--- config.mk ---
export PLATFORM = ihp-sg13g2
export DESIGN_NAME = multicycle_controller
export DESIGN_NICKNAME = d
export VERILOG_FILES = /design/src/rtl/multicycle_controller.sv
export SDC_FILE = /design/constraint.sdc
export NUM_CORES = 1
export LEC_CHECK = 0
export ABC_AREA = 0
export ABC_CLOCK_PERIOD_IN_PS = 1720
export BUFFER_PORTS_ARGS = -buffer_cell sg13g2_buf_2
export CAP_MARGIN = 0
export CELL_PAD_IN_SITES_DETAIL_PLACEMENT = 1
export CELL_PAD_IN_SITES_GLOBAL_PLACEMENT = 2
export CORE_MARGIN = 17
export CORE_UTILIZATION = 37
export CTS_CLUSTER_DIAMETER = 60
export CTS_CLUSTER_SIZE = 6
export DETAILED_ROUTE_END_ITERATION = 7
export GPL_TIMING_DRIVEN = 1
export PLACE_DENSITY_LB_ADDON = 0.1
export SLEW_MARGIN = 20
export SYNTH_ARGS = -nofsm -noshare
export SYNTH_HDL_FRONTEND = slang
export SYNTH_SLANG_ARGS = --single-unit
--- constraint.sdc ---
create_clock -name clk -period 1.72 [get_ports clk]
set_input_delay 0 -clock clk [delete_from_list [all_inputs] [get_ports clk]]
set_output_delay 0 -clock clk [all_outputs]
set_load 0.05 [all_outputs]
--- src/rtl/multicycle_controller.sv ---
// Main control FSM of the multi-cycle RV32I core: sequences each instruction
// through fetch/decode/execute/memory/writeback and counts retired instructions.
//
// state    | meaning
// FETCH    | IR <- mem[PC], PC <- PC+4
// DECODE   | ALUOut <- OldPC+imm, dispatch on opcode
// MEMADR   | ALUOut <- rs1+imm (load/store address)
// MEMREAD  | MDR <- mem[ALUOut]
// MEMWB    | rd <- MDR
// MEMWRITE | mem[ALUOut] <- rs2
// EXECR    | ALUOut <- rs1 op rs2
// EXECI    | ALUOut <- rs1 op imm
// ALUWB    | rd <- ALUOut
// BRANCH   | compare rs1/rs2, PC <- ALUOut if taken
// JALR     | ALUOut <- rs1+imm
// JAL      | PC <- ALUOut, ALUOut <- OldPC+4
// LUI      | rd <- imm
module multicycle_controller #(
   parameter int CNT_W = 32
) (
   input  logic             clk,
   input  logic             rst,
   input  logic [6:0]       opcode,
   input  logic [2:0]       func3,
   input  logic             zero,
   input  logic             neg,
   output logic             PCWrite,
   output logic             AdrSrc,
   output logic             MemWrite,
   output logic             IRWrite,
   output logic             RegWrite,
   output logic [1:0]       ResultSrc,
   output logic [1:0]       ALUSrcA,
   output logic [1:0]       ALUSrcB,
   output logic [2:0]       ImmSrc,
   output logic [1:0]       ALUOp,
   output logic             illegal,
   output logic [CNT_W-1:0] instr_cnt
);

   localparam logic [6:0] OP_LOAD  = 7'b0000011;
   localparam logic [6:0] OP_STORE = 7'b0100011;
   localparam logic [6:0] OP_R     = 7'b0110011;
   localparam logic [6:0] OP_I     = 7'b0010011;
   localparam logic [6:0] OP_BR    = 7'b1100011;
   localparam logic [6:0] OP_JAL   = 7'b1101111;
   localparam logic [6:0] OP_JALR  = 7'b1100111;
   localparam logic [6:0] OP_LUI   = 7'b0110111;

   typedef enum logic [3:0] {
      S_FETCH, S_DECODE, S_MEMADR, S_MEMREAD, S_MEMWB, S_MEMWRITE, S_EXECR,
      S_EXECI, S_ALUWB, S_BRANCH, S_JALR, S_JAL, S_LUI
   } state_t;

   state_t           state_q, state_d;
   logic [CNT_W-1:0] cnt_q, cnt_d;
   logic             pcw, memw, irw, regw, ill, taken;

   always_ff @(posedge clk) begin
      if (!rst) begin
         state_q <= S_FETCH;
         cnt_q   <= '0;
      end else begin
         state_q <= state_d;
         cnt_q   <= cnt_d;
      end
   end

   always_comb begin
      state_d = state_q;
      case (state_q)
         S_FETCH:    state_d = S_DECODE;
         S_DECODE: begin
            case (opcode)
               OP_LOAD, OP_STORE: state_d = S_MEMADR;
               OP_R:              state_d = S_EXECR;
               OP_I:              state_d = S_EXECI;
               OP_BR:             state_d = S_BRANCH;
               OP_JAL:            state_d = S_JAL;
               OP_JALR:           state_d = S_JALR;
               OP_LUI:            state_d = S_LUI;
               default:           state_d = S_FETCH;
            endcase
         end
         S_MEMADR:   state_d = (opcode == OP_LOAD) ? S_MEMREAD : S_MEMWRITE;
         S_MEMREAD:  state_d = S_MEMWB;
         S_EXECR,
         S_EXECI,
         S_JAL:      state_d = S_ALUWB;
         S_JALR:     state_d = S_JAL;
         default:    state_d = S_FETCH;
      endcase
      // DECODE->FETCH is only the illegal path, which does not retire
      cnt_d = cnt_q;
      if (state_d == S_FETCH && state_q != S_DECODE) cnt_d = cnt_q + CNT_W'(1);
   end

   always_comb begin
      case (func3)
         3'b000:  taken = zero;
         3'b001:  taken = !zero;
         3'b100:  taken = neg;
         3'b101:  taken = !neg;
         default: taken = 1'b0;
      endcase
   end

   always_comb begin
      pcw = 1'b0; AdrSrc = 1'b0; memw = 1'b0; irw = 1'b0; regw = 1'b0; ill = 1'b0;
      ResultSrc = 2'd0; ALUSrcA = 2'd0; ALUSrcB = 2'd0; ALUOp = 2'd0;
      case (state_q)
         S_FETCH:    begin irw = 1'b1; pcw = 1'b1; ALUSrcB = 2'd2; ResultSrc = 2'd2; end
         S_DECODE: begin
            ALUSrcA = 2'd1; ALUSrcB = 2'd1;
            case (opcode)
               OP_LOAD, OP_STORE, OP_R, OP_I, OP_BR, OP_JAL, OP_JALR, OP_LUI: ill = 1'b0;
               default: ill = 1'b1;
            endcase
         end
         S_MEMADR:   begin ALUSrcA = 2'd2; ALUSrcB = 2'd1; end
         S_MEMREAD:  AdrSrc = 1'b1;
         S_MEMWB:    begin ResultSrc = 2'd1; regw = 1'b1; end
         S_MEMWRITE: begin AdrSrc = 1'b1; memw = 1'b1; end
         S_EXECR:    begin ALUSrcA = 2'd2; ALUOp = 2'd2; end
         S_EXECI:    begin ALUSrcA = 2'd2; ALUSrcB = 2'd1; ALUOp = 2'd3; end
         S_ALUWB:    regw = 1'b1;
         S_BRANCH:   begin ALUSrcA = 2'd2; ALUOp = 2'd1; pcw = taken; end
         S_JALR:     begin ALUSrcA = 2'd2; ALUSrcB = 2'd1; end
         S_JAL:      begin pcw = 1'b1; ALUSrcA = 2'd1; ALUSrcB = 2'd2; end
         S_LUI:      begin ResultSrc = 2'd3; regw = 1'b1; end
         default:    ;
      endcase
   end

   always_comb begin
      case (opcode)
         OP_LOAD, OP_I, OP_JALR: ImmSrc = 3'd0;
         OP_STORE:               ImmSrc = 3'd1;
         OP_BR:                  ImmSrc = 3'd2;
         OP_JAL:                 ImmSrc = 3'd3;
         OP_LUI:                 ImmSrc = 3'd4;
         default:                ImmSrc = 3'd0;
      endcase
   end

   // write enables are killed while reset is held so an abandoned instruction writes nothing
   assign PCWrite   = pcw  & rst;
   assign MemWrite  = memw & rst;
   assign IRWrite   = irw  & rst;
   assign RegWrite  = regw & rst;
   assign illegal   = ill  & rst;
   assign instr_cnt = cnt_q;

endmodule

--- ihp-sg13g2_excerpts/config.mk ---
# From ihp-sg13g2/config.mk (excerpt)
# The design's config.mk overrides what is set with ?=.
export DONT_USE_CELLS += \
sg13g2_lgcp_1 \
sg13g2_sighold \
sg13g2_slgcp_1 \
sg13g2_dfrbp_2
export IO_PLACER_V ?= Metal2
export IO_PLACER_H ?= Metal3
export CORE_MARGIN ?= 17.5
export PLACE_DENSITY ?= 0.65
export MIN_ROUTING_LAYER    ?= Metal2
export MAX_ROUTING_LAYER    ?= Metal5
--- ihp-sg13g2_excerpts/tech.lef ---
# From ihp-sg13g2/lef/sg13g2_tech.lef (excerpt)
LAYER Metal1
  TYPE ROUTING ;
  DIRECTION HORIZONTAL ;
  PITCH 0.42 ;
  WIDTH 0.16 ;
END Metal1
LAYER Metal2
  TYPE ROUTING ;
  DIRECTION VERTICAL ;
  PITCH 0.48 ;
  WIDTH 0.20 ;
END Metal2
LAYER Metal3
  TYPE ROUTING ;
  DIRECTION HORIZONTAL ;
  PITCH 0.42 ;
  WIDTH 0.20 ;
END Metal3
LAYER Metal4
  TYPE ROUTING ;
  DIRECTION VERTICAL ;
  PITCH 0.48 ;
  WIDTH 0.20 ;
END Metal4
LAYER Metal5
  TYPE ROUTING ;
  DIRECTION HORIZONTAL ;
  PITCH 0.42 ;
  WIDTH 0.20 ;
END Metal5
# From ihp-sg13g2/lef/sg13g2_stdcell.lef (excerpt)
SITE CoreSite
  CLASS CORE ;
  SIZE 0.48 BY 3.78 ;
END CoreSite
--- ihp-sg13g2_excerpts/setRC.tcl ---
# From ihp-sg13g2/setRC.tcl (excerpt)
# kohm/um and pF/um, for estimates until the routed wires are extracted.
set_layer_rc -layer Metal2 -resistance 2.53519E-03 -capacitance 1.69121E-04
set_layer_rc -layer Metal3 -resistance 1.54329E-03 -capacitance 1.82832E-04
set_layer_rc -layer Metal4 -resistance 6.31424E-04 -capacitance 1.66454E-04
set_layer_rc -layer Metal5 -resistance 6.84051E-04 -capacitance 8.57431E-05
set_wire_rc -signal -resistance 2.07259E-03 -capacitance 1.73072E-04
set_wire_rc -clock -resistance 2.48603E-03 -capacitance 1.44812E-04
--- ihp-sg13g2_excerpts/cells.lib ---
/* An excerpt, not the whole library; the values are those that the flow read. It holds, for a
   selection of cell families, the type with the most instances after synthesis of run 1. It also
   covers part of the worst setup path after synthesis of run 1. Delay tables are given for some
   arcs of that path. Further tables are examples, with their first few index points only.
   Everything else is left out. */
/* ihp-sg13g2/lib/sg13g2_stdcell_typ_1p20V_25C.lib */
library (sg13g2_stdcell_typ_1p20V_25C) {
  delay_model : table_lookup;
  capacitive_load_unit (1,pf);
  leakage_power_unit : "1pW";
  time_unit : "1ns";
  voltage_unit : "1V";
  nom_temperature : 25;
  nom_voltage : 1.2;
  operating_conditions (sg13g2_stdcell_typ_1p20V_25C) {
    process : 1;
    temperature : 25;
    voltage : 1.2;
  }
  lu_table_template (TIMING_DELAY_7x7ds1) {
    variable_1 : input_net_transition;
    variable_2 : total_output_net_capacitance;
  }
  power_lut_template (passive_POWER_7x1ds1) {
    variable_1 : input_transition_time;
  }
  cell (sg13g2_a21oi_1) {
    area : 9.072;
    cell_leakage_power : 114.477;
    pin (Y) {
      direction : "output";
      function : "!((A1*A2)+B1)";
    }
    pin (A1) {
      direction : "input";
      capacitance : 0.00301392;
    }
    pin (A2) {
      direction : "input";
      capacitance : 0.00304949;
    }
    pin (B1) {
      direction : "input";
      capacitance : 0.00287829;
    }
  }
  cell (sg13g2_buf_1) {
    area : 7.2576;
    pin (X) {
      direction : "output";
      function : "A";
      timing () {
        related_pin : "A";
        timing_sense : positive_unate;
        timing_type : combinational;
        cell_fall (TIMING_DELAY_7x7ds1) {
          index_1 ("0.0186, 0.0966, 0.174, 0.3294, 0.6408, 1.263, 2.5074");
          index_2 ("0.001, 0.0234, 0.039, 0.0648, 0.108, 0.18, 0.3");
          values ( \
            "0.0526983, 0.107891, 0.142774, 0.200168, 0.296146, 0.455843, 0.722237", \
            "0.0854813, 0.142136, 0.177085, 0.234525, 0.330515, 0.491617, 0.756459", \
            "0.105421, 0.163464, 0.198522, 0.256115, 0.352066, 0.511884, 0.778005", \
            "0.132725, 0.194589, 0.229552, 0.287209, 0.383192, 0.54323, 0.809102", \
            "0.16867, 0.237272, 0.27227, 0.32979, 0.425438, 0.585066, 0.851331", \
            "0.212305, 0.292907, 0.329177, 0.387075, 0.482603, 0.641712, 0.908017", \
            "0.262584, 0.362418, 0.402889, 0.463657, 0.559591, 0.719389, 0.985341" \
          );
        }
      }
    }
    pin (A) {
      direction : "input";
      capacitance : 0.00226339;
    }
  }
  cell (sg13g2_dfrbpq_1) {
    area : 48.9888;
    cell_leakage_power : 510.516;
    pin (Q) {
      direction : "output";
      function : "IQ";
    }
    pin (CLK) {
      direction : "input";
      capacitance : 0.00276968;
      internal_power () {
        rise_power (passive_POWER_7x1ds1) {
          index_1 ("0.0186, 0.0966");
          values ( \
            "0.0110468, 0.0106605" \
          );
        }
      }
    }
    pin (D) {
      direction : "input";
      capacitance : 0.00141962;
    }
    pin (RESET_B) {
      direction : "input";
      capacitance : 0.00508666;
    }
    ff (IQ,IQN) {
      clear : "RESET_B'";
      clocked_on : "CLK";
      next_state : "D";
    }
  }
  cell (sg13g2_nand4_1) {
    area : 10.8864;
    cell_leakage_power : 91.5718;
    pin (Y) {
      direction : "output";
      function : "!(A*B*C*D)";
    }
    pin (A) {
      direction : "input";
      capacitance : 0.00287103;
    }
    pin (B) {
      direction : "input";
      capacitance : 0.00301034;
    }
    pin (C) {
      direction : "input";
      capacitance : 0.00302907;
    }
    pin (D) {
      direction : "input";
      capacitance : 0.00299934;
    }
  }
  cell (sg13g2_nor2_1) {
    area : 7.2576;
    cell_leakage_power : 82.9235;
    pin (Y) {
      direction : "output";
      function : "!(A+B)";
    }
    pin (A) {
      direction : "input";
      capacitance : 0.00304068;
    }
    pin (B) {
      direction : "input";
      capacitance : 0.00291906;
    }
  }
  cell (sg13g2_nor3_1) {
    area : 9.072;
    pin (Y) {
      direction : "output";
      function : "!(A+B+C)";
      timing () {
        related_pin : "C";
        timing_sense : negative_unate;
        timing_type : combinational;
        cell_rise (TIMING_DELAY_7x7ds1) {
          index_1 ("0.0186, 0.0966, 0.174, 0.3294, 0.6408, 1.263, 2.5074");
          index_2 ("0.001, 0.0234, 0.039, 0.0648, 0.108, 0.18, 0.3");
          values ( \
            "0.05497, 0.255903, 0.392517, 0.618077, 0.995398, 1.62475, 2.67217", \
            "0.079928, 0.28532, 0.42247, 0.648649, 1.02742, 1.6559, 2.70405", \
            "0.0963977, 0.315647, 0.452484, 0.678887, 1.0568, 1.68655, 2.73439", \
            "0.11943, 0.375461, 0.516709, 0.74326, 1.12112, 1.75048, 2.79877", \
            "0.152682, 0.473243, 0.633798, 0.873176, 1.25466, 1.88333, 2.93113", \
            "0.200094, 0.611651, 0.809913, 1.09075, 1.50509, 2.14683, 3.19143", \
            "0.268871, 0.802406, 1.05985, 1.41127, 1.91209, 2.6306, 3.7215" \
          );
        }
      }
    }
    pin (A) {
      direction : "input";
      capacitance : 0.00301098;
    }
    pin (B) {
      direction : "input";
      capacitance : 0.00302226;
    }
    pin (C) {
      direction : "input";
      capacitance : 0.00289876;
    }
  }
  cell (sg13g2_or3_1) {
    area : 12.7008;
    pin (X) {
      direction : "output";
      function : "(A+B+C)";
      timing () {
        related_pin : "A";
        timing_sense : positive_unate;
        timing_type : combinational;
        cell_rise (TIMING_DELAY_7x7ds1) {
          index_1 ("0.0186, 0.0966, 0.174, 0.3294, 0.6408, 1.263, 2.5074");
          index_2 ("0.001, 0.0234, 0.039, 0.0648, 0.108, 0.18, 0.3");
          values ( \
            "0.0645564, 0.132197, 0.175907, 0.247575, 0.367481, 0.566365, 0.897842", \
            "0.105442, 0.173477, 0.217147, 0.288899, 0.408647, 0.608101, 0.939378", \
            "0.133239, 0.202366, 0.245998, 0.317735, 0.437532, 0.636829, 0.968314", \
            "0.174046, 0.245745, 0.289029, 0.360503, 0.480099, 0.67908, 1.01067", \
            "0.231771, 0.310101, 0.353214, 0.424589, 0.543907, 0.742666, 1.07424", \
            "0.308918, 0.400592, 0.444142, 0.51498, 0.633435, 0.831727, 1.16281", \
            "0.411124, 0.523262, 0.569597, 0.641246, 0.760746, 0.959053, 1.28954" \
          );
        }
      }
    }
    pin (A) {
      direction : "input";
      capacitance : 0.00259423;
    }
    pin (B) {
      direction : "input";
      capacitance : 0.00252763;
    }
    pin (C) {
      direction : "input";
      capacitance : 0.00240308;
    }
  }
}
# == Word level (Yosys, flattened, before mapping) ==
# Index checks and enable logic that the tools add are counted.
# word_totals
reg_bits,36
input_bits,14
output_inout_bits,49
word_cells,63
# op_classes
addsub,1
eq_ne,24
n_mux,16
bitwise_logic,5
reduce_logical,15
# op_table
cell,n
adder 32 x 1 -> 32 bit (second input constant),1
one-hot mux 4 bit (7 select lines),1
one-hot mux 4 bit (6 select lines),1
equality test 7 x 6 -> 1 bit (second input constant),3
equality test 7 bit (second input constant),3
equality test 4 bit (second input constant),5
equality test 4 x 3 -> 1 bit (second input constant),4
one-hot mux 2 bit (3 select lines),2
one-hot mux 3 bit (4 select lines),1
equality test 4 x 2 -> 1 bit (second input constant),2
zero test 4 bit,2
one-hot mux 2 bit (2 select lines),2
OR reduction 2 bit,4
OR reduction 8 bit,1
equality test 7 x 2 -> 1 bit (second input constant),1
equality test 7 x 5 -> 1 bit (second input constant),1
equality test 3 bit (second input constant),2
2-to-1 mux 1 bit,6
OR reduction 3 bit,2
AND 1 bit,5
OR reduction 5 bit,1
equality test 4 x 1 -> 1 bit (second input constant),1
inequality test 4 x 1 -> 1 bit (second input constant),1
one-hot mux 1 bit (4 select lines),1
7 further kinds,8

# == Depth between registers and ports, before layout ==
# Gate-level depths: netlist of run 1.
# depth
word_depth,6
mapped_depth,8

# == Least setup slack after synthesis of run 1 ==
# No wires, ideal clock.
# synth_path
path_type,register to register
start,register state_q[1]
end,register state_q[0]
arrival_time_ns,1.272
slack_ns,0.326
path_stages_with_launch,6
synth_period_minus_slack_ns,1.394
path_cell_list,dfrbpq_1 buf_1 nor2_1 nand2_1 nor3_1 or3_1
# synth_between
elab_chain_cells,3
word_cells_on_any_way,10
classes_between,eq/ne (7); mux (1); reduce/logical (2)
# synth_rtl
element,line_no,source
"start, declared",55,"state_t state_q, state_d;"
"start signal, assigned",64,state_q <= state_d;
equality test 4 bit / equality test 4 x 3 -> 1 bit (equally long branches),71,case (state_q)
OR reduction 3 bit,71,
one-hot mux 4 bit (6 select lines) (*),71,
# Every way passes the cells marked *; elsewhere a longest branch is shown, timed or not.
# A chain may end at the register's enable or synchronous reset.

# == Worst setup path after layout of run 1 ==
# layout_path
start,register cnt_q[3] (netlist: instr_cnt[3])
end,register cnt_q[23] (netlist: instr_cnt[23])
# layout_between
elab_chain_cells,1
# layout_rtl
element,line_no,source
"start, declared",56,"logic [CNT_W-1:0] cnt_q, cnt_d;"
"start signal, assigned",65,cnt_q <= cnt_d;
adder 32 x 1 -> 32 bit,95,if (state_d == S_FETCH && state_q != S_DECODE) cnt_d = cnt_q + CNT_W'(1);
# No other way between the ends.

# == Cells and area after synthesis of run 1, for the excerpt's cell types ==
# synth_cell_usage
cell_type,n,area_um2
dfrbpq_1,36,1763.6
nor2_1,31,225.0
nand4_1,18,196.0
a21oi_1,18,163.3
or3_1,14,177.8
buf_1,9,65.3
nor3_1,6,54.4
other types (23),130,1342.5
all cells,262,3987.9

# == Slew, load and delay along the worst setup path after synthesis of run 1 ==
# No wires, ideal clock.
# synth_path_start
path_type,register to register
launch_clock_arrival_ns,0.0000
# synth_arcs
cell_type,arc,edge_in_out,input_transition_ns,fanout,load_cap_pF,cell_delay_ns,out_arrival_ns
dfrbpq_1,CLK->Q,rise->fall,0.0000,4,0.0108,0.1694,0.1694
buf_1,A->X,fall->fall,0.0427,10,0.0346,0.1436,0.3130
nor2_1,B->Y,fall->rise,0.1134,3,0.0088,0.1132,0.4262
nand2_1,B->Y,rise->fall,0.1045,2,0.0057,0.0835,0.5097
nor3_1,C->Y,fall->rise,0.0532,2,0.0526,0.5249,1.0346
or3_1,A->X,rise->rise,0.6754,1,0.0014,0.2375,1.2721
# synth_capture
arrival_time_ns,1.2721
required_time_ns,1.5982
slack_ns,0.3262

==> reports/metrics.cfg, run 1 <==
[worst_setup_path]
crit_path_start_kind = register
end_kind = register
cp.arrival_ns = 1.60
criticalPathCategory = register to register
required_ns = 1.82
crit_fanout = 7

[global_routing]
antenna_found_initial = 0
overflow = 0
grt_pass1_wl_um = 14400
grt_usage_pct = 6.63
grt_pass1_vias = 2208
grt_start_max_net_pins = 9

[synth]
synth_area_leaders = dfrbpq_1 (44%), nor2_1 (5.6%), xor2_1 (5.5%)
synth_top_area_share_pct = 44.2
yosys_warnings = 1
yosysMostFrequentCell = dfrbpq_1
synth_seq_cells = 36
synth_top_area_cell = dfrbpq_1
synth_common_cells = dfrbpq_1 (36), nor2_1 (31), a21oi_1 (18), nand4_1 (18), o21ai_1 (18)
synthFlopType = dfrbpq_1
synth.yosys.seq_area_share_pct = 44.2
syn_inst = 262
netlist_area_um2 = 3990
synth_cell_type_count = 30
avgSynthCellArea_um2 = 15.2

[layout]
utilization_pct = 49.0
syn2layout_area_growth_pct = 24.6
fill_cells = 755
antennaDiodeCount = 0
drive_above_1_share_pct = 19.9
multi_input_comb_area_um2 = 2030
final_area_um2 = 4970
fin_nets = 389
instances_no_fill = 377
seqCellArea_um2 = 1760

[timing]
fmax_mhz = 665
relSlewSlack_pct = 87.0
drv_slew = 0
skew_ns = 0.00387
rsz0062_at_grt = no
whs_ns = 0.0451
setup_violations = 0
tns_ns = 0
layout_min_cycle_time_ns = 1.50
finalHoldViolations = 0
layout_setup_ws_ns = 0.217
drv_fanout = 0
worst_slew_pin_slew_ns = 0.326
fin_crit_sh_pct = 87.4

[power]
vdd_drop_max_mv = 4.11
p_total_mw = 1.65
p_leak_nw = 302
power_density_nw_per_um2 = 332

[route]
drtPass1Iterations = 4
routedWlPerCell_um = 23.8
wl_metal2_um = 4990
post-route-drc-count = 0
drtAntennaViolNets = 0
dr_wl_metal4_um = 70
vias = 2090
drtIter0Drc = 102
routed_wl_um = 8980
wl_metal3_um = 3920
via_per_inst = 5.54

[placement]
dp_cells = 363
place_area_um2 = 4800
hpwlAfterDp_um = 7110
post-place-ws_ns = 0.237
port-buffer-count = 62
gp_congestion = 0.528

[clock_tree]
clock_path_buffers = 2
cts_setup_buffers = 0
tritoncts = built
clock_latency_ns = 0.22
path_clk_slew_ns = 0.04
clock-root-buffer = buf_4
htreeDepth = 3
clock_sinks = 36
cts-buffers-inserted = 9

[die]
coreArea_um2 = 10100
tap_cells = 0
fp.dieW_um = 138
io_pins = 63
rows = 26
die_area_um2 = 19000
initial_core_util_pct = 39.3
die_y_um = 138

[run]
cap_viol_max_count = 0

[status]
status = finished, final reports clean

[hold_path]
worstHoldPathType = primary input to register

## worst max-delay path, cell delays in order (launching register included)
cell      delay [ns]
dfrbpq_1        0.22
and4_1          0.18
and4_1          0.26
buf_2           0.15
nand3_1         0.28
or3_1           0.21
a21oi_1         0.07
## cell families (layout without fill, tap and decap cells)
| kind of cell | after synthesis | after routing | synth area share, % |
|---|---|---|---|
| AO/OA/AOI/OAI | 43 | 43 | 10.3 |
| XOR/XNOR | 22 | 22 | 8.01 |
| buffers and inverters | 23 | 103 | 4.64 |
| flip-flops | 36 | 36 | 44.2 |
| multiplexers | 1 | 1 | 0.455 |
| other | 1 | 36 | 0.182 |
| AND/OR/NAND/NOR | 136 | 136 | 32.2 |
## sequential cells by signal (all words and copies together) (netlist names)
name,flops
state_q,4
instr_cnt,32
## layout make-up
cell class / count / share of cell area, %
multi-input combinational: 202 / 40.9
tie: 36 / 5.26
clock buffer: 9 / 2.63
clock inverter: 4 / 0.438
sequential: 36 / 35.5
inverter: 9 / 0.986
timing repair buffer: 81 / 14.3
## power breakdown
part | internal [mW] | switching (mW) | total, mW
sequential | 1.13 | 0.00206 | 1.13
clock | 0.199 | 0.204 | 0.403
combinational | 0.0357 | 0.0774 | 0.113
## layer usage
metal   vias to the layer above  GRT usage [%]  share of wire (%)
Metal1                     1137              -                  -
Metal4                        0              0               0.78
Metal3                       16           10.2                 44
Metal2                      937           17.2                 56
Metal5                        -              0                  0
## what timing repair did
item | CTS | global route
endpoints found under the hold margin | 2 | 0
hold buffers | 1 | 0
gates resized for setup | 0 | 0
## layout by cell type, fill, tap and decap left out, types with 13 or more instances in the layout
cell,instances
a21oi_1,18
buf_1,17
buf_2,63
dfrbpq_1,36
inv_1,13
nand3_1,16
nand4_1,18
nor2_1,31
o21ai_1,18
or3_1,14
tiehi,36
xor2_1,15
## worst paths after layout
| check | startpoint | endpoint | slack, ns | depth (start not counted) |
|---|---|---|---|---|
| worst max-delay path | instr_cnt[3] | instr_cnt[23] | 0.22 | 6 |
| worst min-delay path | opcode[6] | state_q[1] | 0.05 | 4 |
| worst max register to register | instr_cnt[3] | instr_cnt[23] | 0.22 | 6 |
| worst min register to register | instr_cnt[31] | instr_cnt[31] | 0.32 | 2 |
(Power assumes the default switching activity.)
==> inputs of run 2 (changes only) <==
--- a/config.mk
+++ b/config.mk
@@ -9,3 +9,2 @@
 export ABC_CLOCK_PERIOD_IN_PS = 1720
-export BUFFER_PORTS_ARGS = -buffer_cell sg13g2_buf_2
 export CAP_MARGIN = 0
@@ -14,3 +13,3 @@
 export CORE_MARGIN = 17
-export CORE_UTILIZATION = 37
+export CORE_UTILIZATION = 40
 export CTS_CLUSTER_DIAMETER = 60
@@ -18,2 +17,3 @@
 export DETAILED_ROUTE_END_ITERATION = 7
+export DONT_BUFFER_PORTS = 1
 export GPL_TIMING_DRIVEN = 1
==> constraint.sdc (replaced) <==
create_clock -name clk -period 1.72 [get_ports clk]
set_input_delay 0.172 -clock clk [delete_from_list [all_inputs] [get_ports clk]]
set_output_delay 0.172 -clock clk [all_outputs]
set_load 0.05 [all_outputs]
==> reports/metrics.cfg, run 2 (synthesized netlist as in run 1, its figures left out) <==
[power]
p_total_mw = 1.62
vdd_drop_max_mv = 2.69
p_leak_nw = 275
power_density_nw_per_um2 = 349

[worst_setup_path]
cp.arrival_ns = 1.57
criticalPathCategory = register to register
crit_fanout = 7
required_ns = 1.81
end_kind = register
crit_path_start_kind = register

[global_routing]
grt_usage_pct = 6.82
grt_pass1_wl_um = 13500
overflow = 0
grt_pass1_vias = 2121
grt_start_max_net_pins = 9
antenna_found_initial = 0

[clock_tree]
htreeDepth = 3
path_clk_slew_ns = 0.04
clock_path_buffers = 2
cts_resized = 0
cts_setup_buffers = 0
cts_hold_buf = 0
clock_latency_ns = 0.22
cts-buffers-inserted = 9
clock-root-buffer = buf_4
tritoncts = built
clock_sinks = 36

[timing]
drv_fanout = 0
fin_crit_sh_pct = 86.2
skew_ns = 0.00468
setup_violations = 0
worst_slew_pin_slew_ns = 0.564
relSlewSlack_pct = 77.5
layout_min_cycle_time_ns = 1.48
finalHoldViolations = 0
drv_slew = 0
tns_ns = 0
fmax_mhz = 675
rsz0062_at_grt = no

[placement]
hpwlAfterDp_um = 6830
port-buffer-count = 0
gp_congestion = 0.516

[layout]
layout_common_cells = buf_1 (51), dfrbpq_1 (36), tiehi (36)
largest_reg_flops = 32
mostFrequentLayoutCell = buf_1
fill_cells = 692
antennaDiodeCount = 0
drive_above_1_share_pct = 3.46
fin_nets = 359
syn2layout_area_growth_pct = 16.1
utilization_pct = 49.3

[die]
coreArea_um2 = 9390
io_pins = 63
initial_core_util_pct = 42.5
rows = 25
die_y_um = 134
die_area_um2 = 17900
tap_cells = 0
fp.dieW_um = 134

[route]
wl_metal2_um = 4720
dr_wl_metal4_um = 84
drtPass1Iterations = 4
drtIter0Drc = 83
routed_wl_um = 8510
via_per_inst = 5.70
vias = 1977
post-route-drc-count = 0
drtAntennaViolNets = 0
wl_metal3_um = 3700
routedWlPerCell_um = 24.5

[status]
status = finished, final reports clean

[hold_path]
worstHoldPathType = primary input to register

[run]
cap_viol_max_count = 0

-- run 2: changes by cell type in the layout (fill, tap and decap cells not counted) --
cell / delta
buf_1: +34
dlygate4sd3_1: -1
buf_2: -63
-- run 2: critical path: stages, from the launching register on --
cell and delay, ns:
dfrbpq_1 0.18, nand3_1 0.23, nor4_1 0.31, nand3_1 0.35, or3_1 0.21, a21oi_1 0.08
-- run 2: cell type report --
type	count	area [µm²]	area share (%)
timing repair buffer	51	370	8.00
tie	36	261	5.64
inverter	9	49.0	1.06
multi-input combinational	202	2030	43.9
clock buffer	9	131	2.82
clock inverter	4	21.8	0.470
sequential	36	1760	38.1
-- run 2: final timing paths --
kind,start,to,cells after the start,slack [ns]
setup / recovery,instr_cnt[12],instr_cnt[23],5,0.24
hold / removal,rst,instr_cnt[22],1,0.04
setup reg to reg,instr_cnt[12],instr_cnt[23],5,0.24
hold reg to reg,instr_cnt[14],instr_cnt[14],2,0.39
-- run 2: where the power goes --
group          internal, mW  switching [mW]  total (mW)
sequential             1.13         0.00229        1.14
combinational        0.0216          0.0666      0.0882
clock                 0.198           0.193       0.392
total                  1.35           0.262        1.62
-- run 2: metal layers --
metal	vias up	track usage, %	part of all wire [%]
Metal2	890	17.7	56
Metal5	-	0	0
Metal1	1079	-	-
Metal4	0	0	0.99
Metal3	8	10.4	44
-- run 2: stage by stage --
step	cell area (µm²)	worst slack (ns)	hold WS [ns]	std cells
2_1_floorplan	4240	0.326	0.259	297
3_3_place_gp	4480	0.325	0.265	334
3_5_place_dp	4480	0.281	0.271	334
4_1_cts	4630	0.227	0.0305	347
5_1_grt	4630	0.0972	0.0121	347
6_report	4630	0.238	0.0363	347
